Note: the PDK is modified. The flow below ran on IHP SG13G2 with a modified .lib file, in which the cells' delays, pin capacitances and power were randomly rescaled. The results are therefore not those of the original IHP SG13G2. The other PDK files (.lef, .gds, wire RC) are unchanged.

`src/rtl/imm_packer_pkg.sv`:
```
// Shared core definitions for immediate handling: the immediate-format
// encoding used by the packer and the immediate decoder, bus widths, and the
// field-placement function that inserts an immediate into an instruction word.
package imm_packer_pkg;

  localparam int unsigned IMM_SRC_W = 3;
  localparam int unsigned IMM_W     = 64;
  localparam int unsigned INSTR_W   = 32;

  // Immediate formats; encodings 101..111 are reserved.
  typedef enum logic [IMM_SRC_W-1:0] {
    IMM_I = 3'b000,
    IMM_S = 3'b001,
    IMM_B = 3'b010,
    IMM_J = 3'b011,
    IMM_U = 3'b100
  } imm_src_e;

  // Overlay the (truncated) immediate fields of the selected format onto the
  // base instruction. Bits not owned by the format keep the base value, and a
  // reserved format passes the base through untouched.
  function automatic logic [INSTR_W-1:0] imm_encode(
    input logic [IMM_SRC_W-1:0] src,
    input logic [IMM_W-1:0]     imm,
    input logic [INSTR_W-1:0]   base
  );
    logic [INSTR_W-1:0] r;
    r = base;
    case (src)
      IMM_I: r[31:20] = imm[11:0];
      IMM_S: begin
        r[31:25] = imm[11:5];
        r[11:7]  = imm[4:0];
      end
      IMM_B: begin
        r[31]    = imm[12];
        r[7]     = imm[11];
        r[30:25] = imm[10:5];
        r[11:8]  = imm[4:1];
      end
      IMM_J: begin
        r[31]    = imm[20];
        r[19:12] = imm[19:12];
        r[20]    = imm[11];
        r[30:21] = imm[10:1];
      end
      IMM_U:   r[31:12] = imm[31:12];
      default: r = base;
    endcase
    return r;
  endfunction

endpackage

```
`src/rtl/imm_packer_if.sv`:
```
// Request/response bus of the immediate packer.
//   master: drives the request (in_*) and out_ready, observes the response
//   slave : the packer itself
interface imm_packer_if
  import imm_packer_pkg::*;
#(
  parameter int unsigned ERR_CNT_W = 16
);
  logic                 in_valid;
  logic                 in_ready;
  logic [IMM_SRC_W-1:0] in_imm_source;
  logic [IMM_W-1:0]     in_immediate;
  logic [INSTR_W-1:0]   in_base_instr;
  logic                 out_valid;
  logic                 out_ready;
  logic [INSTR_W-1:0]   out_instr;
  logic                 out_range_err;
  logic [ERR_CNT_W-1:0] err_count;

  modport master (
    output in_valid, in_imm_source, in_immediate, in_base_instr, out_ready,
    input  in_ready, out_valid, out_instr, out_range_err, err_count
  );

  modport slave (
    input  in_valid, in_imm_source, in_immediate, in_base_instr, out_ready,
    output in_ready, out_valid, out_instr, out_range_err, err_count
  );
endinterface

```
`src/rtl/imm_packer_range_check.sv`:
```
// imm_range_check: combinational check that an immediate is representable in
// the selected format.
//   imm_source : format select (reserved encodings always flag an error)
//   immediate  : 64-bit signed immediate
//   err        : 1 when the value does not fit
module imm_range_check
  import imm_packer_pkg::*;
(
  input  logic [IMM_SRC_W-1:0] imm_source,
  input  logic [IMM_W-1:0]     immediate,
  output logic                 err
);

  logic is_bad;   // bits 63..11 not a sign extension
  logic b_bad;    // bits 63..12 not a sign extension
  logic j_bad;    // bits 63..20 not a sign extension
  logic u_bad;    // bits 63..31 not a sign extension

  // A field is a valid sign extension when it is all ones or all zeros.
  assign is_bad = ~((&immediate[63:11]) | ~(|immediate[63:11]));
  assign b_bad  = ~((&immediate[63:12]) | ~(|immediate[63:12]));
  assign j_bad  = ~((&immediate[63:20]) | ~(|immediate[63:20]));
  assign u_bad  = ~((&immediate[63:31]) | ~(|immediate[63:31]));

  // Select the check for the requested format; B/J drop bit 0, U drops 11..0.
  always_comb begin
    err = 1'b1;
    case (imm_source)
      IMM_I, IMM_S: err = is_bad;
      IMM_B:        err = b_bad | immediate[0];
      IMM_J:        err = j_bad | immediate[0];
      IMM_U:        err = u_bad | (|immediate[11:0]);
      default:      err = 1'b1;
    endcase
  end

endmodule

```
`src/rtl/imm_packer.sv`:
```
// imm_packer: two-stage pipeline that inserts a signed immediate into an
// instruction word for the I/S/B/J/U formats and flags out-of-range values.
//   clk, rst_n : clock, asynchronous active-low reset
//   bus        : imm_packer_if slave (request in, encoded instruction out,
//                saturating count of delivered range errors)
// S1 holds the request plus its range-check result, S2 holds the encoded word.
module imm_packer
  import imm_packer_pkg::*;
#(
  parameter int unsigned ERR_CNT_W = 16
)(
  input  logic           clk,
  input  logic           rst_n,
  imm_packer_if.slave    bus
);

  logic                 run_q;
  logic                 s1_valid_q, s1_valid_d;
  logic [IMM_SRC_W-1:0] s1_src_q,   s1_src_d;
  logic [IMM_W-1:0]     s1_imm_q,   s1_imm_d;
  logic [INSTR_W-1:0]   s1_base_q,  s1_base_d;
  logic                 s1_err_q,   s1_err_d;
  logic                 s2_valid_q, s2_valid_d;
  logic [INSTR_W-1:0]   s2_instr_q, s2_instr_d;
  logic                 s2_err_q,   s2_err_d;
  logic [ERR_CNT_W-1:0] err_cnt_q,  err_cnt_d;

  logic range_err_s;
  logic s2_adv_s;
  logic in_ready_s;
  logic in_fire_s;
  logic out_fire_s;

  imm_range_check u_range_check (
    .imm_source (bus.in_imm_source),
    .immediate  (bus.in_immediate),
    .err        (range_err_s)
  );

  // run_q keeps in_ready low until the first edge after reset release.
  assign s2_adv_s   = ~s2_valid_q | bus.out_ready;
  assign in_ready_s = run_q & (~s1_valid_q | s2_adv_s);
  assign in_fire_s  = bus.in_valid & in_ready_s;
  assign out_fire_s = s2_valid_q & bus.out_ready;

  assign bus.in_ready      = in_ready_s;
  assign bus.out_valid     = s2_valid_q;
  assign bus.out_instr     = s2_instr_q;
  assign bus.out_range_err = s2_err_q;
  assign bus.err_count     = err_cnt_q;

  // Next-state for both stages and the error counter.
  always_comb begin
    s1_valid_d = s1_valid_q;
    s1_src_d   = s1_src_q;
    s1_imm_d   = s1_imm_q;
    s1_base_d  = s1_base_q;
    s1_err_d   = s1_err_q;
    s2_valid_d = s2_valid_q;
    s2_instr_d = s2_instr_q;
    s2_err_d   = s2_err_q;
    err_cnt_d  = err_cnt_q;

    // S2 loads whenever it is empty or being drained; it holds otherwise so a
    // stalled output stays stable.
    if (s2_adv_s) begin
      s2_valid_d = s1_valid_q;
      if (s1_valid_q) begin
        s2_instr_d = imm_encode(s1_src_q, s1_imm_q, s1_base_q);
        s2_err_d   = s1_err_q;
      end else begin
        s2_instr_d = s2_instr_q;
        s2_err_d   = s2_err_q;
      end
    end else begin
      s2_valid_d = s2_valid_q;
    end

    if (in_fire_s) begin
      s1_valid_d = 1'b1;
      s1_src_d   = bus.in_imm_source;
      s1_imm_d   = bus.in_immediate;
      s1_base_d  = bus.in_base_instr;
      s1_err_d   = range_err_s;
    end else if (s2_adv_s) begin
      s1_valid_d = 1'b0;
    end else begin
      s1_valid_d = s1_valid_q;
    end

    if (out_fire_s && s2_err_q && !(&err_cnt_q)) begin
      err_cnt_d = err_cnt_q + {{(ERR_CNT_W-1){1'b0}}, 1'b1};
    end else begin
      err_cnt_d = err_cnt_q;
    end
  end

  // Pipeline and counter registers; reset discards anything in flight.
  always_ff @(posedge clk or negedge rst_n) begin
    if (!rst_n) begin
      run_q      <= 1'b0;
      s1_valid_q <= 1'b0;
      s1_src_q   <= {IMM_SRC_W{1'b0}};
      s1_imm_q   <= {IMM_W{1'b0}};
      s1_base_q  <= {INSTR_W{1'b0}};
      s1_err_q   <= 1'b0;
      s2_valid_q <= 1'b0;
      s2_instr_q <= {INSTR_W{1'b0}};
      s2_err_q   <= 1'b0;
      err_cnt_q  <= {ERR_CNT_W{1'b0}};
    end else begin
      run_q      <= 1'b1;
      s1_valid_q <= s1_valid_d;
      s1_src_q   <= s1_src_d;
      s1_imm_q   <= s1_imm_d;
      s1_base_q  <= s1_base_d;
      s1_err_q   <= s1_err_d;
      s2_valid_q <= s2_valid_d;
      s2_instr_q <= s2_instr_d;
      s2_err_q   <= s2_err_d;
      err_cnt_q  <= err_cnt_d;
    end
  end

endmodule
```
`src/flat_wrapper.sv`:
```
// flat-port wrapper written by rule: the top's interface ports become plain ports
module imm_packer_flat import imm_packer_pkg::*;
#(
  parameter int unsigned ERR_CNT_W = 16
)
  (clk, rst_n, bus_in_valid, bus_in_imm_source, bus_in_immediate, bus_in_base_instr, bus_out_ready, bus_in_ready, bus_out_valid, bus_out_instr, bus_out_range_err, bus_err_count);
  imm_packer_if #(.ERR_CNT_W(ERR_CNT_W)) bus_i ();
  input  logic clk;
  input  logic rst_n;
  input wire logic [$bits(bus_i.in_valid)-1:0] bus_in_valid;
  input wire logic [$bits(bus_i.in_imm_source)-1:0] bus_in_imm_source;
  input wire logic [$bits(bus_i.in_immediate)-1:0] bus_in_immediate;
  input wire logic [$bits(bus_i.in_base_instr)-1:0] bus_in_base_instr;
  input wire logic [$bits(bus_i.out_ready)-1:0] bus_out_ready;
  output wire logic [$bits(bus_i.in_ready)-1:0] bus_in_ready;
  output wire logic [$bits(bus_i.out_valid)-1:0] bus_out_valid;
  output wire logic [$bits(bus_i.out_instr)-1:0] bus_out_instr;
  output wire logic [$bits(bus_i.out_range_err)-1:0] bus_out_range_err;
  output wire logic [$bits(bus_i.err_count)-1:0] bus_err_count;
  assign bus_i.in_valid = bus_in_valid;
  assign bus_i.in_imm_source = bus_in_imm_source;
  assign bus_i.in_immediate = bus_in_immediate;
  assign bus_i.in_base_instr = bus_in_base_instr;
  assign bus_i.out_ready = bus_out_ready;
  assign bus_in_ready = bus_i.in_ready;
  assign bus_out_valid = bus_i.out_valid;
  assign bus_out_instr = bus_i.out_instr;
  assign bus_out_range_err = bus_i.out_range_err;
  assign bus_err_count = bus_i.err_count;
  imm_packer #(.ERR_CNT_W(ERR_CNT_W)) u_core (.clk(clk), .rst_n(rst_n), .bus(bus_i));
endmodule
```
`config.mk`:
```
export PLATFORM = ihp-sg13g2
export DESIGN_NAME = imm_packer_flat
export DESIGN_NICKNAME = d
export VERILOG_FILES = /design/src/rtl/imm_packer_pkg.sv /design/src/rtl/imm_packer_if.sv /design/src/rtl/imm_packer_range_check.sv /design/src/rtl/imm_packer.sv /design/src/flat_wrapper.sv
export SDC_FILE = /design/constraint.sdc
export NUM_CORES = 1
export LEC_CHECK = 0
export ABC_AREA = 1
export BUFFER_PORTS_ARGS = -buffer_cell sg13g2_buf_1
export CAP_MARGIN = 10
export CORE_UTILIZATION = 41
export CTS_CLUSTER_DIAMETER = 120
export DETAILED_ROUTE_END_ITERATION = 10
export HOLD_SLACK_MARGIN = 0.06
export LIB_FILES = /design/modified/sg13g2_stdcell_typ_1p20V_25C.lib
export PLACE_DENSITY = 0.79
export RECOVER_POWER = 50
export SETUP_SLACK_MARGIN = 0.3
export SLEW_MARGIN = 20
export SYNTH_ARGS = -nofsm -noshare
export SYNTH_HDL_FRONTEND = slang
export SYNTH_SLANG_ARGS = --single-unit
```
`constraint.sdc`:
```
create_clock -name clk -period 1.53 [get_ports clk]
set_clock_uncertainty 0.15 [all_clocks]
set_input_delay 0.306 -clock clk [delete_from_list [all_inputs] [get_ports clk]]
set_output_delay 0.306 -clock clk [all_outputs]
set_load 0.02 [all_outputs]
```
`ihp-sg13g2_excerpts/config.mk`:
```
# From ihp-sg13g2/config.mk (excerpt)
# A value set with ?= is a default, which the design's own settings replace.
export DONT_USE_CELLS += \
sg13g2_lgcp_1 \
sg13g2_sighold \
sg13g2_slgcp_1 \
sg13g2_dfrbp_2
export MIN_ROUTING_LAYER    ?= Metal2
export MAX_ROUTING_LAYER    ?= Metal5
```
`ihp-sg13g2_excerpts/tech.lef`:
```
# From ihp-sg13g2/lef/sg13g2_tech.lef (excerpt)
LAYER Metal2
  TYPE ROUTING ;
  DIRECTION VERTICAL ;
  PITCH 0.48 ;
  WIDTH 0.20 ;
END Metal2
LAYER Metal3
  TYPE ROUTING ;
  DIRECTION HORIZONTAL ;
  PITCH 0.42 ;
  WIDTH 0.20 ;
END Metal3
LAYER Metal4
  TYPE ROUTING ;
  DIRECTION VERTICAL ;
  PITCH 0.48 ;
  WIDTH 0.20 ;
END Metal4
LAYER Metal5
  TYPE ROUTING ;
  DIRECTION HORIZONTAL ;
  PITCH 0.42 ;
  WIDTH 0.20 ;
END Metal5
# From ihp-sg13g2/lef/sg13g2_stdcell.lef (excerpt)
SITE CoreSite
  CLASS CORE ;
  SIZE 0.48 BY 3.78 ;
END CoreSite
```
`ihp-sg13g2_excerpts/setRC.tcl`:
```
# From ihp-sg13g2/setRC.tcl (excerpt)
# kohm/um and pF/um, for estimates until the routed wires are extracted.
set_layer_rc -layer Metal2 -resistance 2.53519E-03 -capacitance 1.69121E-04
set_layer_rc -layer Metal3 -resistance 1.54329E-03 -capacitance 1.82832E-04
set_layer_rc -layer Metal4 -resistance 6.31424E-04 -capacitance 1.66454E-04
set_layer_rc -layer Metal5 -resistance 6.84051E-04 -capacitance 8.57431E-05
set_wire_rc -signal -resistance 2.07259E-03 -capacitance 1.73072E-04
set_wire_rc -clock -resistance 2.48603E-03 -capacitance 1.44812E-04
```
`ihp-sg13g2_excerpts/modified/cells.lib`:
```
/* modified .lib: these are not the original PDK's values */
/* An excerpt, not the whole library; the values are the modified ones that the flow read. Cells:
   for some kinds of gate, the type with the most instances after synthesis of the first run. It
   also covers part of the worst setup path after synthesis of the first run. Some of that path's
   arcs have their delay table, with only the index points near the path's slews and loads. Further
   tables are examples, with their first few index points only. Everything else is left out. */
/* /design/modified/sg13g2_stdcell_typ_1p20V_25C.lib (modified) */
library (sg13g2_stdcell_typ_1p20V_25C) {
  delay_model : table_lookup;
  capacitive_load_unit (1,pf);
  leakage_power_unit : "1pW";
  time_unit : "1ns";
  voltage_unit : "1V";
  nom_voltage : 1.2;
  power_lut_template (POWER_7x7ds1) {
    variable_1 : input_transition_time;
    variable_2 : total_output_net_capacitance;
  }
  lu_table_template (TIMING_DELAY_7x7ds1) {
    variable_1 : input_net_transition;
    variable_2 : total_output_net_capacitance;
  }
  power_lut_template (passive_POWER_7x1ds1) {
    variable_1 : input_transition_time;
  }
  cell (sg13g2_a22oi_1) {
    area : 10.8486;
    cell_leakage_power : 190.245;
    pin (Y) {
      direction : "output";
      function : "!((A1*A2)+(B1*B2))";
      max_capacitance : 0.3;
      timing () {
        related_pin : "A1";
        timing_sense : negative_unate;
        timing_type : combinational;
        cell_rise (TIMING_DELAY_7x7ds1) {
          index_1 ("0.0186, 0.0966, 0.174");
          index_2 ("0.001, 0.0234, 0.039");
          values ( \
            "0.039475, 0.135452, 0.201291", \
            "0.0598804, 0.159765, 0.225877", \
            "0.0720149, 0.180003, 0.246706" \
          );
        }
      }
    }
    pin (A1) {
      direction : "input";
      capacitance : 0.00341397;
    }
    pin (A2) {
      direction : "input";
      capacitance : 0.00340526;
    }
    pin (B1) {
      direction : "input";
      capacitance : 0.00334166;
    }
    pin (B2) {
      direction : "input";
      capacitance : 0.00331693;
    }
  }
  cell (sg13g2_buf_1) {
    area : 7.2576;
    cell_leakage_power : 137.896;
    pin (X) {
      direction : "output";
      function : "A";
      max_capacitance : 0.3;
    }
    pin (A) {
      direction : "input";
      capacitance : 0.0026029;
    }
  }
  cell (sg13g2_buf_4) {
    area : 14.5152;
    pin (X) {
      direction : "output";
      function : "A";
      max_capacitance : 1.2;
      timing () {
        related_pin : "A";
        timing_sense : positive_unate;
        timing_type : combinational;
        cell_fall (TIMING_DELAY_7x7ds1) {
          index_1 ("0.0186, 0.0966");
          index_2 ("0.001, 0.0936");
          values ( \
            "0.0430868, 0.0873857", \
            "0.0688931, 0.113888" \
          );
        }
      }
    }
    pin (A) {
      direction : "input";
      capacitance : 0.00425747;
    }
  }
  cell (sg13g2_buf_8) {
    area : 23.5872;
    pin (X) {
      direction : "output";
      function : "A";
      max_capacitance : 2.4;
      timing () {
        related_pin : "A";
        timing_sense : positive_unate;
        timing_type : combinational;
        cell_rise (TIMING_DELAY_7x7ds1) {
          index_1 ("0.0186, 0.0966");
          index_2 ("0.001, 0.1872");
          values ( \
            "0.0385506, 0.0888106", \
            "0.0646382, 0.11571" \
          );
        }
      }
    }
    pin (A) {
      direction : "input";
      capacitance : 0.00985065;
    }
  }
  cell (sg13g2_dfrbpq_1) {
    area : 48.9888;
    cell_leakage_power : 1189.5;
    pin (Q) {
      direction : "output";
      function : "IQ";
      max_capacitance : 0.3;
      timing () {
        related_pin : "CLK";
        timing_sense : non_unate;
        timing_type : rising_edge;
        cell_rise (TIMING_DELAY_7x7ds1) {
          index_1 ("0.0186, 0.0966, 0.174");
          index_2 ("0.039, 0.0648");
          values ( \
            "0.304603, 0.387253", \
            "0.348604, 0.430843", \
            "0.377972, 0.460198" \
          );
        }
      }
    }
    pin (CLK) {
      direction : "input";
      capacitance : 0.00318513;
      internal_power () {
        rise_power (passive_POWER_7x1ds1) {
          index_1 ("0.0186, 0.0966");
          values ( \
            "0.0206575, 0.0199351" \
          );
        }
      }
    }
    pin (D) {
      direction : "input";
      capacitance : 0.00163256;
    }
    pin (RESET_B) {
      direction : "input";
      capacitance : 0.00584966;
    }
    ff (IQ,IQN) {
      clear : "RESET_B'";
      clocked_on : "CLK";
      next_state : "D";
    }
  }
  cell (sg13g2_inv_1) {
    area : 5.4432;
    cell_leakage_power : 124.116;
    pin (Y) {
      direction : "output";
      function : "!(A)";
      max_capacitance : 0.3;
      timing () {
        related_pin : "A";
        timing_sense : negative_unate;
        timing_type : combinational;
        cell_rise (TIMING_DELAY_7x7ds1) {
          index_1 ("0.0186, 0.0966, 0.174");
          index_2 ("0.001, 0.0234, 0.039");
          values ( \
            "0.0201534, 0.083199, 0.125574", \
            "0.0390367, 0.124831, 0.168895", \
            "0.0484701, 0.157809, 0.207012" \
          );
        }
      }
    }
    pin (A) {
      direction : "input";
      capacitance : 0.00387106;
    }
  }
  cell (sg13g2_mux2_1) {
    area : 18.144;
    cell_leakage_power : 559.19;
    pin (X) {
      direction : "output";
      function : "(!S*A0)+(S*A1)";
      max_capacitance : 0.3;
      timing () {
        related_pin : "A0";
        timing_sense : positive_unate;
        timing_type : combinational;
        cell_rise (TIMING_DELAY_7x7ds1) {
          index_1 ("0.0186, 0.0966, 0.174");
          index_2 ("0.001, 0.0234");
          values ( \
            "0.0645429, 0.122237", \
            "0.0935559, 0.151521", \
            "0.113299, 0.171994" \
          );
        }
      }
      internal_power () {
        related_pin : "S";
        rise_power (POWER_7x7ds1) {
          index_1 ("0.0186, 0.0966, 0.174");
          index_2 ("0.001, 0.0234, 0.039");
          values ( \
            "0.00989368, 0.0103085, 0.0103385", \
            "0.00979412, 0.0101879, 0.0102516", \
            "0.00976011, 0.0100768, 0.0101439" \
          );
        }
      }
    }
    pin (A0) {
      direction : "input";
      capacitance : 0.00383716;
    }
    pin (A1) {
      direction : "input";
      capacitance : 0.00398076;
    }
    pin (S) {
      direction : "input";
      capacitance : 0.00696943;
    }
  }
  cell (sg13g2_nand2_1) {
    area : 7.2576;
    cell_leakage_power : 208.801;
    pin (Y) {
      direction : "output";
      function : "!(A*B)";
      max_capacitance : 0.3;
      internal_power () {
        related_pin : "B";
        rise_power (POWER_7x7ds1) {
          index_1 ("0.0186, 0.0966");
          index_2 ("0.001, 0.0234, 0.039");
          values ( \
            "0.0020716, 0.00222829, 0.00220208", \
            "0.00190959, 0.00208372, 0.00208924" \
          );
        }
      }
    }
    pin (A) {
      direction : "input";
      capacitance : 0.00314566;
    }
    pin (B) {
      direction : "input";
      capacitance : 0.00324615;
    }
  }
  cell (sg13g2_nand2_2) {
    area : 10.8864;
    pin (Y) {
      direction : "output";
      function : "!(A*B)";
      max_capacitance : 0.6;
      timing () {
        related_pin : "A";
        timing_sense : negative_unate;
        timing_type : combinational;
        cell_fall (TIMING_DELAY_7x7ds1) {
          index_1 ("0.0186, 0.0966");
          index_2 ("0.001, 0.0468, 0.078");
          values ( \
            "0.0222072, 0.10279, 0.155988", \
            "0.0389314, 0.135908, 0.189753" \
          );
        }
      }
    }
    pin (A) {
      direction : "input";
      capacitance : 0.00609487;
    }
    pin (B) {
      direction : "input";
      capacitance : 0.00622731;
    }
  }
  cell (sg13g2_nand3_1) {
    area : 9.072;
    pin (Y) {
      direction : "output";
      function : "!(A*B*C)";
      max_capacitance : 0.3;
      timing () {
        related_pin : "A";
        timing_sense : negative_unate;
        timing_type : combinational;
        cell_fall (TIMING_DELAY_7x7ds1) {
          index_1 ("0.174, 0.3294");
          index_2 ("0.001, 0.0234, 0.039");
          values ( \
            "0.0685066, 0.201863, 0.278219", \
            "0.0865168, 0.248966, 0.332899" \
          );
        }
      }
    }
    pin (A) {
      direction : "input";
      capacitance : 0.00313895;
    }
    pin (B) {
      direction : "input";
      capacitance : 0.00328034;
    }
    pin (C) {
      direction : "input";
      capacitance : 0.0032473;
    }
  }
  cell (sg13g2_nand4_1) {
    area : 10.8864;
    pin (Y) {
      direction : "output";
      function : "!(A*B*C*D)";
      max_capacitance : 0.3;
      timing () {
        related_pin : "A";
        timing_sense : negative_unate;
        timing_type : combinational;
        cell_fall (TIMING_DELAY_7x7ds1) {
          index_1 ("0.0186, 0.0966, 0.174, 0.3294");
          index_2 ("0.001, 0.0234");
          values ( \
            "0.0457138, 0.188968", \
            "0.066627, 0.215601", \
            "0.0813624, 0.242196", \
            "0.102452, 0.290259" \
          );
        }
      }
    }
    pin (A) {
      direction : "input";
      capacitance : 0.00312942;
    }
    pin (B) {
      direction : "input";
      capacitance : 0.00328127;
    }
    pin (C) {
      direction : "input";
      capacitance : 0.00330169;
    }
    pin (D) {
      direction : "input";
      capacitance : 0.00326928;
    }
  }
  cell (sg13g2_nor2_1) {
    area : 7.2576;
    cell_leakage_power : 175.798;
    pin (Y) {
      direction : "output";
      function : "!(A+B)";
      max_capacitance : 0.3;
    }
    pin (A) {
      direction : "input";
      capacitance : 0.00377044;
    }
    pin (B) {
      direction : "input";
      capacitance : 0.00361963;
    }
  }
  cell (sg13g2_nor2b_2) {
    area : 12.7008;
    pin (Y) {
      direction : "output";
      function : "!(A+!B_N)";
      max_capacitance : 0.6;
      timing () {
        related_pin : "A";
        timing_sense : negative_unate;
        timing_type : combinational;
        cell_rise (TIMING_DELAY_7x7ds1) {
          index_1 ("0.0186, 0.0966, 0.174, 0.3294, 0.6408");
          index_2 ("0.001, 0.0468");
          values ( \
            "0.0337941, 0.18361", \
            "0.0564358, 0.222467", \
            "0.0678735, 0.259404", \
            "0.0837665, 0.32303", \
            "0.104259, 0.419066" \
          );
        }
      }
    }
    pin (A) {
      direction : "input";
      capacitance : 0.00703285;
    }
    pin (B_N) {
      direction : "input";
      capacitance : 0.00332378;
    }
  }
  cell (sg13g2_o21ai_1) {
    area : 9.072;
    cell_leakage_power : 169.698;
    pin (Y) {
      direction : "output";
      function : "!((A1+A2)*B1)";
      max_capacitance : 0.3;
      timing () {
        related_pin : "A1";
        timing_sense : negative_unate;
        timing_type : combinational;
        cell_rise (TIMING_DELAY_7x7ds1) {
          index_1 ("0.0186, 0.0966");
          index_2 ("0.001, 0.0234");
          values ( \
            "0.05481, 0.183374", \
            "0.0781856, 0.209946" \
          );
        }
      }
    }
    pin (A1) {
      direction : "input";
      capacitance : 0.00488875;
    }
    pin (A2) {
      direction : "input";
      capacitance : 0.00484387;
    }
    pin (B1) {
      direction : "input";
      capacitance : 0.00465396;
    }
  }
  cell (sg13g2_or4_1) {
    area : 14.5152;
    cell_leakage_power : 157.618;
    pin (X) {
      direction : "output";
      function : "(A+B+C+D)";
      max_capacitance : 0.3;
      timing () {
        related_pin : "A";
        timing_sense : positive_unate;
        timing_type : combinational;
        cell_rise (TIMING_DELAY_7x7ds1) {
          index_1 ("0.0186, 0.0966");
          index_2 ("0.001, 0.0234");
          values ( \
            "0.058093, 0.117984", \
            "0.0951418, 0.154901" \
          );
        }
      }
    }
    pin (A) {
      direction : "input";
      capacitance : 0.00367475;
    }
    pin (B) {
      direction : "input";
      capacitance : 0.00354595;
    }
    pin (C) {
      direction : "input";
      capacitance : 0.00349943;
    }
    pin (D) {
      direction : "input";
      capacitance : 0.00338285;
    }
  }
  cell (sg13g2_tiehi) {
    area : 7.2576;
    cell_leakage_power : 110.326;
    pin (L_HI) {
      direction : "output";
      function : "1";
    }
  }
  cell (sg13g2_xnor2_1) {
    area : 14.5152;
    cell_leakage_power : 323.313;
    pin (Y) {
      direction : "output";
      function : "!(A^B)";
      max_capacitance : 0.3;
      timing () {
        related_pin : "A";
        timing_sense : non_unate;
        timing_type : combinational;
        cell_rise (TIMING_DELAY_7x7ds1) {
          index_1 ("0.0186, 0.0966, 0.174");
          index_2 ("0.001, 0.0234");
          values ( \
            "0.0511323, 0.17523", \
            "0.0770215, 0.205468", \
            "0.0931044, 0.231585" \
          );
        }
      }
    }
    pin (A) {
      direction : "input";
      capacitance : 0.00685858;
    }
    pin (B) {
      direction : "input";
      capacitance : 0.00620774;
    }
  }
}
```
# results with the modified .lib
; After elaboration in Yosys (flattened, before gate mapping)
; Cells that the tools add are included.
[totals]
ff_bits = 120
inputBits = 103
wordCells = 68
[op_classes]
addsub = 1
n_eq_ne = 8
n_mux = 7
bitwise_logic = 22
n_reduce_logical = 20
[ops]
columns = op, n
row1 = $reduce_and A53 Y1, 1
row2 = $reduce_or A53 Y1, 1
row3 = $reduce_and A52 Y1, 1
row4 = $reduce_or A52 Y1, 1
row5 = $reduce_and A44 Y1, 1
row6 = $reduce_or A44 Y1, 1
row7 = $reduce_and A33 Y1, 1
row8 = $reduce_or A33 Y1, 1
row9 = $pmux W7 S4, 1
row10 = $add A16 B1 Y16 const B, 1
row11 = $reduce_and A16 Y1, 1
row12 = $pmux W5 S3, 1
row13 = $eq A3 B2 Y1 const B, 4
row14 = $reduce_or A12 Y1, 1
row15 = $not A1 Y1, 10
row16 = $pmux W5 S2, 1
row17 = $or A1 B1 Y1, 9
row18 = $mux W8, 1
row19 = $eq A3 B1 Y1 const B, 2
row20 = $eq A3 B3 Y1 const B, 2
row21 = $logic_not A3 Y1, 2
row22 = $reduce_or A2 Y1, 3
row23 = $pmux W1 S4, 1
row24 = $and A1 B1 Y1, 3
row25 = 5 further kinds, 7

; Depth between registers and ports, before layout
; Gate-level depths: netlist of the first run.
[logic_depth]
word_depth = 6
depth_mapped = 13

; Hierarchy
; Synthesis of the first run repeated with hierarchy kept, for this count alone.
[unflattened]
hier_cells = 566
hier_area_um2 = 10580.6
[modules_own_cells]
columns = mod, n_inst, cells_per_inst, area_each_um2
row1 = imm_packer, 1, 444, 9470.2
row2 = imm_range_check, 1, 122, 1110.4

; Least setup slack after synthesis of the first run
; Ideal clock, no wire load.
[synth_timing]
path_type = register to register
startpoint = register u_core.err_cnt_q[0], in the netlist u_core.bus.err_count[0]
endpoint = register u_core.err_cnt_q[12], in the netlist u_core.bus.err_count[12]
setup_ns = 0.133
arrival_time_ns = 1.402
setup_slack_ns = -0.155
stages_incl_launch_ff = 13
n_path_buf = 2
period_less_slack_ns = 1.685
cell_sequence = dfrbpq_1 > nand3_1 > nor2b_2 > nand4_1 > nor2b_2 > nand4_1 > nor2b_2 > nand4_1 > buf_4 > nand2_2 > buf_8 > nand2_2 > nand2_2
[synth_via]
elab_chain_len = 3
word_cells_on_any_way = 4
[synth_rtl]
columns = item, line_no
row1 = from (decl), imm_packer.sv:26  ; logic [ERR_CNT_W-1:0] err_cnt_q, err_cnt_d;
row2 = from (signal assigned), imm_packer.sv:110  ; err_cnt_q <= {ERR_CNT_W{1'b0}};
row3 = from (signal assigned), imm_packer.sv:121  ; err_cnt_q <= err_cnt_d;
row4 = "parallel branches: the longest is 3 deep, another holds $add A16 B1 Y16", --
; Parallel ways; which one is timed is not known.
; A chain may end at the register's enable or synchronous reset.

; Worst setup path in the final report of the first run
[layout_timing]
startpoint = register u_core.err_cnt_q[2], in the netlist u_core.bus.err_count[2]
endpoint = register u_core.err_cnt_q[13], in the netlist u_core.bus.err_count[13]
; Same word-level chain as after synthesis.

; Cells and area after synthesis of the first run, for the excerpt's cell types
[synth_cell_usage]
columns = cell_type, n, total_area_um2
row1 = dfrbpq_1, 120, 5878.7
row2 = nand2_1, 72, 522.5
row3 = inv_1, 67, 364.7
row4 = mux2_1, 58, 1052.4
row5 = nand3_1, 37, 335.7
row6 = a22oi_1, 34, 368.9
row7 = nand4_1, 23, 250.4
row8 = nand2_2, 21, 228.6
row9 = buf_1, 20, 145.2
row10 = o21ai_1, 19, 172.4
row11 = nor2_1, 18, 130.6
row12 = xnor2_1, 5, 72.6
row13 = or4_1, 4, 58.1
row14 = nor2b_2, 4, 50.8
row15 = buf_4, 2, 29.0
row16 = buf_8, 1, 23.6
row17 = tiehi, 1, 7.3
row18 = types not in the excerpt (10), 74, 738.5
row19 = total, 580, 10429.7

; Worst setup path after synthesis of the first run, arc by arc
; Ideal clock, no wire load.
[synth_path_start]
path_type = register to register
launch_clock_arrival_ns = 0.0000
[synth_arcs]
columns = cell_type, pins, edges, in_slew_ns, load_cap_pF, cell_delay_ns, out_arrival_ns
row1 = dfrbpq_1, CLK -> Q, rise -> rise, 0.0000, 0.0409, 0.3001, 0.3001
row2 = nand3_1, A -> Y, rise -> fall, 0.1990, 0.0158, 0.1626, 0.4627
row3 = nor2b_2, A -> Y, fall -> rise, 0.1397, 0.0160, 0.1218, 0.5845
row4 = nand4_1, A -> Y, rise -> fall, 0.1106, 0.0130, 0.1504, 0.7349
row5 = nor2b_2, A -> Y, fall -> rise, 0.1547, 0.0032, 0.0738, 0.8086
row6 = nand4_1, A -> Y, rise -> fall, 0.0604, 0.0158, 0.1536, 0.9622
row7 = nor2b_2, A -> Y, fall -> rise, 0.1746, 0.0127, 0.1170, 1.0791
row8 = nand4_1, A -> Y, rise -> fall, 0.1027, 0.0041, 0.0884, 1.1675
row9 = buf_4, A -> X, fall -> fall, 0.0847, 0.0225, 0.0754, 1.2428
row10 = nand2_2, A -> Y, fall -> rise, 0.0235, 0.0196, 0.0393, 1.2821
row11 = buf_8, A -> X, rise -> rise, 0.0463, 0.0620, 0.0644, 1.3465
row12 = nand2_2, A -> Y, rise -> fall, 0.0310, 0.0060, 0.0339, 1.3804
row13 = nand2_2, A -> Y, fall -> rise, 0.0421, 0.0016, 0.0216, 1.4020
[synth_path_end]
arrival_time_ns = 1.4020
required_ns = 1.2467
setup_slack_ns = -0.1554

# results with the modified .lib
==> key figures, run 1 <==
Status
  • Outcome: finished, violations left
  • Failing checks: max-fanout violations

Global routing
  • Largest net degree at the start of global routing: 17
  • Number of global-route vias before repair: roughly 5300
  • First-pass GRT wire length: ~36000 µm
  • Initial antenna violation count: 0
  • Total global routing overflow: 0
  • Total track usage: 0.0814

Critical path
  • Kind of critical path: flop to flop
  • Buffer and inverter count on the worst path: 3
  • Slowest cell on the critical path: dfrbpq_2
  • Worst-path fanout max: 5
  • CP max stage delay: 200 ps
  • Critical path startpoint category: flop
  • Crit path max-delay family: simple AND/OR/NAND/NOR gates
  • Worst EP required: ~1500 ps
  • Crit path arrival time: between 1000 and 1500 ps
  • Worst setup EP type: flop
  • CP cell instances: nand3_1 -> nor2b_2 -> nand4_1 -> buf_2 -> nor2b_2 -> nand4_1 -> nor2b_2 -> nand4_1 -> buf_4 -> buf_2 -> nand2_2 -> nand2_2 -> nand2_2

Pwr
  • Leakage: around 1400 nW
  • Worst vdd rail ir drop: between 15 and 20 mV
  • PwrDens: around 1100 nW/µm²

Synthesis
  • Syn Area/Cell: between 15 and 20 µm²
  • Cell area after synthesis: 10400 µm²
  • Most frequent cells after synthesis: dfrbpq_1, nand2_1, inv_1, mux2_1, nand3_1
  • Count leader, synth: dfrbpq_1
  • Synthesis Warnings: 1
  • Register bit total from synthesis: 120
  • Cell type with the largest total area after synthesis: dfrbpq_1
  • Cell count after synthesis: between 500 and 600
  • Seq/Total Area, Yosys: 0.564
  • Cell variety after synth: 27
  • Top cell type's share of synthesized area: 0.564
  • Syn Nets: roughly 700
  • Synth area leaders: dfrbpq_1, mux2_1, nand2_1, a22oi_1, inv_1
  • Ys flop type: dfrbpq_1

Clock network
  • Clock buffer depth: 3
  • CTS Buf Count: 49
  • CTS tree: built
  • H-tree depth: 5
  • Clock-pin slew on the worst setup and hold paths: ~20 ps
  • Clock root cell: buf_8
  • Clk Latency, worst-skew pair: between 200 and 300 ps
  • Clk sinks: 120

Timing
  • Fin crit share: 0.969
  • Max Slew Vio Count: 0
  • Min Tclk post-route: between 1000 and 1500 ps
  • Hold slack: approximately 80 ps
  • Final Setup Violations: 0
  • FMAX: slightly below 700 MHz
  • Worst setup margin: 48.0 ps
  • Max-fanout violation count: 1
  • Least-Margin Pin Slew: 268 ps
  • RSZ-0062 raised after global routing: yes
  • Fin. Hold Viols: 0
  • Slew Limit Headroom: 0.893

Die
  • Well-Tap Cells: 0
  • I/O Pins: 154
  • Row cnt: between 40 and 50
  • Initial Util: 0.424
  • Total die area: 37800 µm²
  • Height of the die: roughly 200 µm
  • Die X: ~190 µm
  • Core Area: 24600 µm²

Layout
  • Layout cell share with drive strength beyond 1: 0.146
  • Non-filler cells, final: approximately 900
  • Core Util, Final: 0.596
  • Final instance area: around 15000 µm²
  • Final #Nets: 1003
  • ANT cells: 0
  • Fillers: roughly 1200
  • Layout area overhead: 40.8%

Place
  • Routability congestion estimate: roughly 0.57
  • Dpl cells: between 700 and 800
  • HPWL reported at the end of detailed placement: about 18000 µm
  • Dpl cell area: ~12000 µm²
  • Worst slack, placed: 28.2 ps
  • IO buf count: about 150

Detailed routing
  • Antenna viol nets, final: 0
  • Number of vias per cell: between 5 and 6
  • Drt wl/cell: ~27 µm
  • Via count: 5200
  • Number of DRC markers in iteration 0: slightly below 300
  • Pre-antenna DRT Iters: 4
  • Wirelength, routed: about 24000 µm
  • Remaining DRCs: 0

Flow run
  • Max-Cap Viols: 0

Hold path
  • Hold WC Path Type: primary input to flop
worst paths after layout:
check | startpoint | endpoint | slack [ps] | cells past startpoint
max reg2reg | u_core.bus.err_count[2] | u_core.bus.err_count[13] | 50 | 13
max in group asynchronous | rst_n | u_core.bus.out_instr[28] | 630 | 3
max | u_core.bus.err_count[2] | u_core.bus.err_count[13] | 50 | 13
min | bus_in_base_instr[14] | u_core.s1_base_q[14] | 80 | 2
min in group asynchronous | rst_n | u_core.bus.out_instr[19] | 200 | 1
min reg2reg | u_core.s1_base_q[13] | u_core.bus.out_instr[13] | 140 | 2
sequential cells by signal, summed over array words and instances (netlist names), 3 cells and up:
name,count
u_core.s1_src_q,3
u_core.bus.err_count,16
u_core.s1_imm_q,32
u_core.bus.out_instr,32
u_core.s1_base_q,32
per-stage QoR:
| step | power [W] | TNS, ps |
|---|---|---|
| 2_1_floorplan | 0.0106 | -947 |
| 3_3_place_gp | 0.0112 | 0 |
| 3_5_place_dp | 0.0112 | 0 |
| 4_1_cts | 0.0159 | 0 |
| 5_1_grt | 0.0163 | -203 |
| 6_report | 0.0159 | 0 |
cells in the final DEF, fill, tap and decap left out, drive strengths merged:
cell	n
a21oi	33
a221oi	3
a22oi	34
buf	305
dfrbpq	120
dlygate4sd3	44
inv	68
mux2	58
nand2	93
nand2b	9
nand3	37
nand3b	5
nand4	23
nor2	18
nor2b	6
nor3	5
nor4	10
o21ai	19
or2	3
or4	4
tiehi	1
xnor2	5
xor2	3
layer usage:
layer	GRT usage	wire length, µm	vias up
Metal2	0.197	13000	2354
Metal5	0	0	-
Metal1	-	-	2750
Metal4	0.00116	551	0
Metal3	0.134	10700	96
timing repair:
item	4_1_cts	5_1_grt
setup endpoints to repair	45	73
hold endpoints to repair	14	30
hold buffers	14	30
pin swaps	3	23
gates resized for setup	11	39
setup buffers	7	7
cells by family after synthesis:
family	after synthesis	share of synthesized area
buf+inv	91	0.0546
mux	58	0.101
other cells	1	0.000696
compound gates	89	0.0848
flops	120	0.564
simple gates	213	0.184
xor+xnor	8	0.0111
area by class of cell:
cell class                 instances  area, µm²  area share
clock buffer                      57       1580       0.107
inverter                          68        379      0.0258
multi-input combinational        368       4090       0.278
sequential                       120       5880       0.401
tie                                1       7.26    0.000494
timing repair buffer             292       2750       0.187
report_power, final:
part           total (W)  switching [W]  internal, W
registers        0.00967       0.000261      0.00941
clock network    0.00463        0.00135      0.00328
logic            0.00161       0.000874     0.000736
worst register-to-register path: stages, from the launching register on:
cell	delay [ps]
dfrbpq_2	200
nand3_1	110
nor2b_2	90
nand4_1	80
buf_2	70
nor2b_2	50
nand4_1	120
nor2b_2	90
nand4_1	140
buf_4	100
buf_2	50
nand2_2	30
nand2_2	40
nand2_2	20
No activity file was read; power rests on OpenSTA's default activity.
==> run 2: changes to the inputs <==
==> constraint.sdc (replaced) <==
create_clock -name clk -period 1.53 [get_ports clk]
set_clock_uncertainty 0.15 [all_clocks]
set_input_delay 0.2295 -clock clk [delete_from_list [all_inputs] [get_ports clk]]
set_output_delay 0.2295 -clock clk [all_outputs]
set_load 0.02 [all_outputs]
# results with the modified .lib
==> key figures, run 2 (synthesis results as in run 1) <==
Clock network
  • Clk Latency, worst-skew pair: 260 ps (about the same)
  • Clk sinks: 120 (unchanged)
  • Clock-pin slew on the worst setup and hold paths: 20 ps (about the same)
  • Clock root cell: buf_8
  • CTS Buf Count: 49 (unchanged)
  • Clock buffer depth: 3 (unchanged)
  • CTS tree: built
  • H-tree depth: 5 (unchanged)

Die
  • Initial Util: 0.424 (unchanged)
  • Die X: 195 µm (unchanged)
  • Core Area: 24600 µm² (unchanged)
  • Row cnt: 41 (unchanged)
  • I/O Pins: 154 (unchanged)
  • Well-Tap Cells: 0 (unchanged)
  • Total die area: 37800 µm² (unchanged)
  • Height of the die: 195 µm (unchanged)

Timing
  • Final setup TNS: -26.3 ps (-26.3 ps)
  • Max Slew Vio Count: 0 (unchanged)
  • Max-fanout violation count: 1 (unchanged)
  • RSZ-0062 raised after global routing: yes
  • Min Tclk post-route: 1560 ps (+74.4 ps)
  • Fin crit share: 1.02 (+0.0486)
  • Fin. Hold Viols: 0 (unchanged)
  • FMAX: 643 MHz (-4.8%)
  • Slew Limit Headroom: 0.885 (-0.00837)
  • Least-Margin Pin Slew: 289 ps (+21.0 ps)
  • Worst setup margin: -26.3 ps (-74.4 ps)
  • Hold slack: 73.6 ps (-6.06 ps)
  • Final Setup Violations: 1 (+1)

Detailed routing
  • Wirelength, routed: 25800 µm (+5.9%)
  • Pre-antenna DRT Iters: 5 (+1)
  • Number of DRC markers in iteration 0: 349 (+19%)
  • Antenna viol nets, final: 0 (unchanged)
  • Number of vias per cell: 5.84 (+1.8%)
  • Drt wl/cell: 27.2 µm (+1.5%)
  • Via count: 5525 (+6.3%)
  • Remaining DRCs: 0 (unchanged)

Hold path
  • Hold WC Path Type: primary input to flop
  • HP Start: bus_in_immediate[13]

Global routing
  • Total global routing overflow: 0 (unchanged)
  • Total track usage: 0.0897 (+0.00835)
  • Number of global-route vias before repair: 5679 (+6.3%)
  • Largest net degree at the start of global routing: 17 (unchanged)
  • First-pass GRT wire length: 39600 µm (+10%)
  • Initial antenna violation count: 0 (unchanged)

Critical path
  • Worst setup EP type: flop
  • Critical path startpoint category: flop
  • CP max stage delay: 210 ps (about the same)
  • Kind of critical path: flop to flop
  • Most used cell, CP: buf_1
  • CP cell instances: nand3_1 -> buf_1 -> buf_1 -> buf_1 -> buf_1 -> buf_1 -> buf_1 -> buf_1 -> buf_1 -> buf_1 -> buf_2 -> buf_8 -> buf_8 -> buf_8 -> buf_8 -> buf_8 -> xnor2_1 -> nand3_1 -> nand2_2
  • Reg2reg start: u_core.bus.err_count[1]
  • Worst EP required: 1500 ps (about the same)
  • Worst-path fanout max: 2 (-3)
  • Critical Path Source: u_core.bus.err_count[1]
  • Slowest cell on the critical path: dfrbpq_2
  • Crit path arrival time: 1530 ps (+80 ps)

Pwr
  • Worst vdd rail ir drop: 14.9 mV (-8.5%)
  • Switch Pwr: 0.00252 W (+1.6%)
  • Leakage: 1340 nW (-4.4%)
  • Sw frac: 0.158 (+0.00150)
  • Clock Power Share: 0.288 (-0.003)
  • PwrDens: 1060 nW/µm² (-2.6%)
  • Int Pwr: 0.0135 W (+0.45%)
  • Flop pwr share: 0.604 (-0.004)
  • Combinational power share: 0.108 (+0.007)

Layout
  • Final #Nets: 1043 (+4.0%)
  • Layout cell share with drive strength beyond 1: 0.152 (+0.00652)
  • Layout area overhead: 45.4%
  • ANT cells: 0 (unchanged)
  • Fillers: 1211 (+0.083%)
  • Most frequent cells in the layout: buf_1, dfrbpq_1, nand2_1
  • Most common cell after layout, fill and taps aside: buf_1

Status
  • Failing checks: max-fanout violations, negative setup slack
  • Outcome: finished, violations left

Place
  • IO buf count: 153 (unchanged)
  • Routability congestion estimate: 0.572 (+0.83%)
  • HPWL reported at the end of detailed placement: 17900 µm (-0.41%)

Flow run
  • Max-Cap Viols: 0 (unchanged)
## run 2: final timing paths
check,slack [ps],cells past startpoint,end
max,-30,19,u_core.bus.err_count[3]
min,70,3,u_core.s1_imm_q[13]
max reg2reg,-30,19,u_core.bus.err_count[3]
min reg2reg,160,2,u_core.s1_imm_q[29]
max in group asynchronous,590,4,u_core.s1_imm_q[28]
min in group asynchronous,130,1,u_core.bus.out_instr[2]
## run 2: metrics by stage
step                power, W  setup slack, ps  utilization  area [µm²]  instances
floorplan             0.0106            -86.2            -       10400        580
global placement      0.0112             70.3        0.488       12000        787
detailed placement    0.0112             24.1        0.488       12000        787
CTS                   0.0160             66.8        0.606       14900        937
global route          0.0164             -103        0.616       15200        946
finish                0.0160            -26.3        0.616       15200        946
## run 2: critical path: cells and delay by family, from the launching register on
family / cells / cell delay [ps]
flops: 1 / 210
simple gates: 3 / 240
xor+xnor: 1 / 120
buf+inv: 15 / 680
## run 2: power by group through the flow
stage | Clock (W) | Combinational (W) | Sequential (W)
detailed placement | 0 | 0.00148 | 0.00971
CTS | 0.00463 | 0.00165 | 0.00968
floorplan | 0 | 0.000711 | 0.00986
global placement | 0 | 0.00146 | 0.00969
global route | 0.00481 | 0.00187 | 0.00973
finish | 0.00462 | 0.00172 | 0.00968
## run 2: repair_timing
action / 4_1_cts / 5_1_grt
setup buffers: 27 / 9
pin swaps: 9 / 14
resized for setup: 18 / 61
hold buffers: 66 / 0
setup endpoints to repair: 65 / 103
endpoints found under the hold margin: 66 / 0
## run 2: final cells by class
type                            count  area, µm²  area share
Inverter                           68        385      0.0254
Sequential cell                   120       5890       0.388
Tie cell                            1       7.26    0.000479
Multi-Input combinational cell    368       4030       0.266
Timing Repair Buffer              332       3280       0.216
Clock buffer                       57       1580       0.104
## run 2: per-layer routing
metal,global-route usage,wire length [µm],vias to the layer above
Metal4,0.00243,887,4
Metal3,0.135,10800,153
Metal2,0.232,14000,2529
Metal1,-,-,2839
Metal5,0,30,-
==> run 3: changes to the inputs <==
BUFFER_PORTS_ARGS = -buffer_cell sg13g2_buf_2   (was -buffer_cell sg13g2_buf_1)
MAX_ROUTING_LAYER = Metal4   (was default)
# results with the modified .lib
==> key figures, run 3 (synthesis results as in run 1) <==
Critical path
  • Critical path startpoint category: flop
  • CP cell instances: nand3_1 -> nor2b_2 -> nand4_1 -> buf_2 -> nor2b_2 -> nand4_1 -> buf_2 -> nor2b_2 -> nand4_1 -> buf_2 -> buf_8 -> nand2_2 -> buf_8 -> nand2_2 -> nand2_2
  • Crit path max-delay family: simple AND/OR/NAND/NOR gates
  • Worst setup EP type: flop
  • Buffer and inverter count on the worst path: 5 (-10)
  • Worst-path fanout max: 8 (+6)
  • R2R Setup Slk: -40 ps (about the same)
  • Worst EP required: 1500 ps (about the same)
  • Kind of critical path: flop to flop
  • Reg2reg start: u_core.bus.err_count[0]
  • Reg2reg path depth: 15 (-4)
  • Worst reg2reg endpoint: u_core.bus.err_count[0]
  • CP max stage delay: 210 ps (about the same)
  • Crit path arrival time: 1540 ps (about the same)
  • Slowest cell on the critical path: dfrbpq_2

Detailed routing
  • Wirelength, routed: 27500 µm (+6.5%)
  • Remaining DRCs: 0 (unchanged)
  • Antenna viol nets, final: 0 (unchanged)
  • Number of DRC markers in iteration 0: 427 (+22%)
  • Number of vias per cell: 5.87 (+0.43%)
  • Via count: 5672 (+2.7%)
  • Pre-antenna DRT Iters: 4 (-1)
  • Drt wl/cell: 28.4 µm (+4.2%)

Hold path
  • Hold WC Path Type: primary input to flop
  • HP Start: bus_out_ready
  • Hold depth: 6 (+3)
  • Hold Crit Endpoint: u_core.s1_valid_q

Timing
  • Max-fanout violation count: 1 (unchanged)
  • Least-Margin Pin Slew: 273 ps (-15.5 ps)
  • Final Setup Violations: 13 (+12)
  • Fin. Hold Viols: 0 (unchanged)
  • Slew Limit Headroom: 0.891 (+0.00620)
  • Worst setup margin: -40.0 ps (-13.7 ps)
  • Min Tclk post-route: 1570 ps (+13.7 ps)
  • Hold slack: 116 ps (+42.5 ps)
  • Max Slew Vio Count: 0 (unchanged)
  • Fin crit share: 1.03 (+0.00897)
  • FMAX: 637 MHz (-0.87%)
  • RSZ-0062 raised after global routing: yes

Die
  • Total die area: 37800 µm² (unchanged)
  • Die X: 195 µm (unchanged)
  • Height of the die: 195 µm (unchanged)
  • Core Area: 24600 µm² (unchanged)
  • I/O Pins: 154 (unchanged)
  • Well-Tap Cells: 0 (unchanged)
  • Row cnt: 41 (unchanged)
  • Initial Util: 0.424 (unchanged)

Layout
  • Fillers: 1151 (-5.0%)
  • ANT cells: 0 (unchanged)
  • Layout area overhead: 49.7%
  • Final #Nets: 1064 (+2.0%)
  • Most common cell after layout, fill and taps aside: buf_2
  • Non-filler cells, final: 967 (+2.2%)
  • Layout cell share with drive strength beyond 1: 0.296 (+0.144)
  • Most frequent cells in the layout: buf_2, dfrbpq_1, buf_1

Pwr
  • Total Power: 0.0161 W (+0.58%)
  • Worst vdd rail ir drop: 10.4 mV (-30%)
  • PwrDens: 1030 nW/µm² (-2.3%)
  • Leakage: 1310 nW (-1.6%)

Global routing
  • Total global routing overflow: 0 (unchanged)
  • First-pass GRT wire length: 40900 µm (+3.3%)
  • Number of global-route vias before repair: 5775 (+1.7%)
  • Total track usage: 0.130 (+0.0403)
  • Initial antenna violation count: 0 (unchanged)
  • Largest net degree at the start of global routing: 17 (unchanged)

Place
  • IO buf count: 153 (unchanged)
  • HPWL reported at the end of detailed placement: 18300 µm (+1.9%)
  • Worst slack, placed: -19.7 ps (-43.9 ps)
  • Dpl cells: 790 (+0.38%)
  • Routability congestion estimate: 0.708 (+24%)

Clock network
  • H-tree depth: 5 (unchanged)
  • Clock root cell: buf_8
  • CTS tree: built
  • CTS Buf Count: 49 (unchanged)
  • Clock-pin slew on the worst setup and hold paths: 20 ps (about the same)
  • Clock buffer depth: 3 (unchanged)
  • Clk sinks: 120 (unchanged)
  • Clk Latency, worst-skew pair: 260 ps (about the same)

Flow run
  • Max-Cap Viols: 0 (unchanged)

Status
  • Outcome: finished, violations left
  • Failing checks: max-fanout violations, negative setup slack
==> run 3: changes by cell type in the layout (fill, tap and decap cells not counted), sizes merged <==
cell	delta
dlygate4sd2	-6
dlygate4sd3	+8
buf	+19
==> run 3: area by class of cell <==
| type | instances | area, µm² | share of cell area |
|---|---|---|---|
| inverter | 68 | 386 | 0.0248 |
| clock buffer | 57 | 1580 | 0.101 |
| sequential | 120 | 5880 | 0.377 |
| tie | 1 | 7.26 | 0.000465 |
| timing repair buffer | 353 | 3700 | 0.237 |
| multi-input combinational | 368 | 4060 | 0.260 |
==> run 3: stage by stage <==
step | cell area [µm²] | util | setup TNS, ps
floorplan | 10400 | - | -947
global placement | 12300 | 0.499 | 0
detailed placement | 12300 | 0.499 | -113
CTS | 15300 | 0.621 | 0
global route | 15600 | 0.634 | -1750
finish | 15600 | 0.634 | -312
==> run 3: worst register-to-register path, stage delays in order, from the launching register on <==
cell and delay [ps]:
dfrbpq_2 210, nand3_1 110, nor2b_2 80, nand4_1 90, buf_2 70, nor2b_2 50, nand4_1 70, buf_2 80
nor2b_2 70, nand4_1 110, buf_2 90, buf_8 50, nand2_2 40, buf_8 70, nand2_2 50, nand2_2 30
==> run 3: how the worst max path moves through the flow <==
stage,from,end,depth (start not counted)
CTS,u_core.bus.err_count[2],u_core.bus.err_count[7],19
global placement,u_core.bus.err_count[2],u_core.bus.err_count[4],11
detailed placement,u_core.bus.err_count[2],u_core.bus.err_count[4],11
finish,u_core.bus.err_count[0],u_core.bus.err_count[0],15
global route,u_core.bus.err_count[0],u_core.bus.err_count[0],15
floorplan,u_core.bus.err_count[0],u_core.bus.err_count[12],12
==> run 3: what timing repair did <==
| item | CTS | global route |
|---|---|---|
| setup buffers | 31 | 21 |
| hold endpoints to repair | 68 | 0 |
| endpoints found under the setup margin | 41 | 86 |
| pin swaps | 8 | 13 |
| resized for setup | 19 | 40 |
| hold buffers | 68 | 0 |
==> run 3: per-layer routing <==
metal | global-route usage | routed length [µm] | share of wire
Metal2 | 0.242 | 14700 | 0.53
Metal3 | 0.139 | 11300 | 0.41
Metal4 | 0.00626 | 1440 | 0.053
Metal5 | - | 0 | 0
==> run 3: power breakdown <==
group	internal (W)	switching, W
clock network	0.00328	0.00138
logic	0.000843	0.000918
registers	0.00941	0.000272
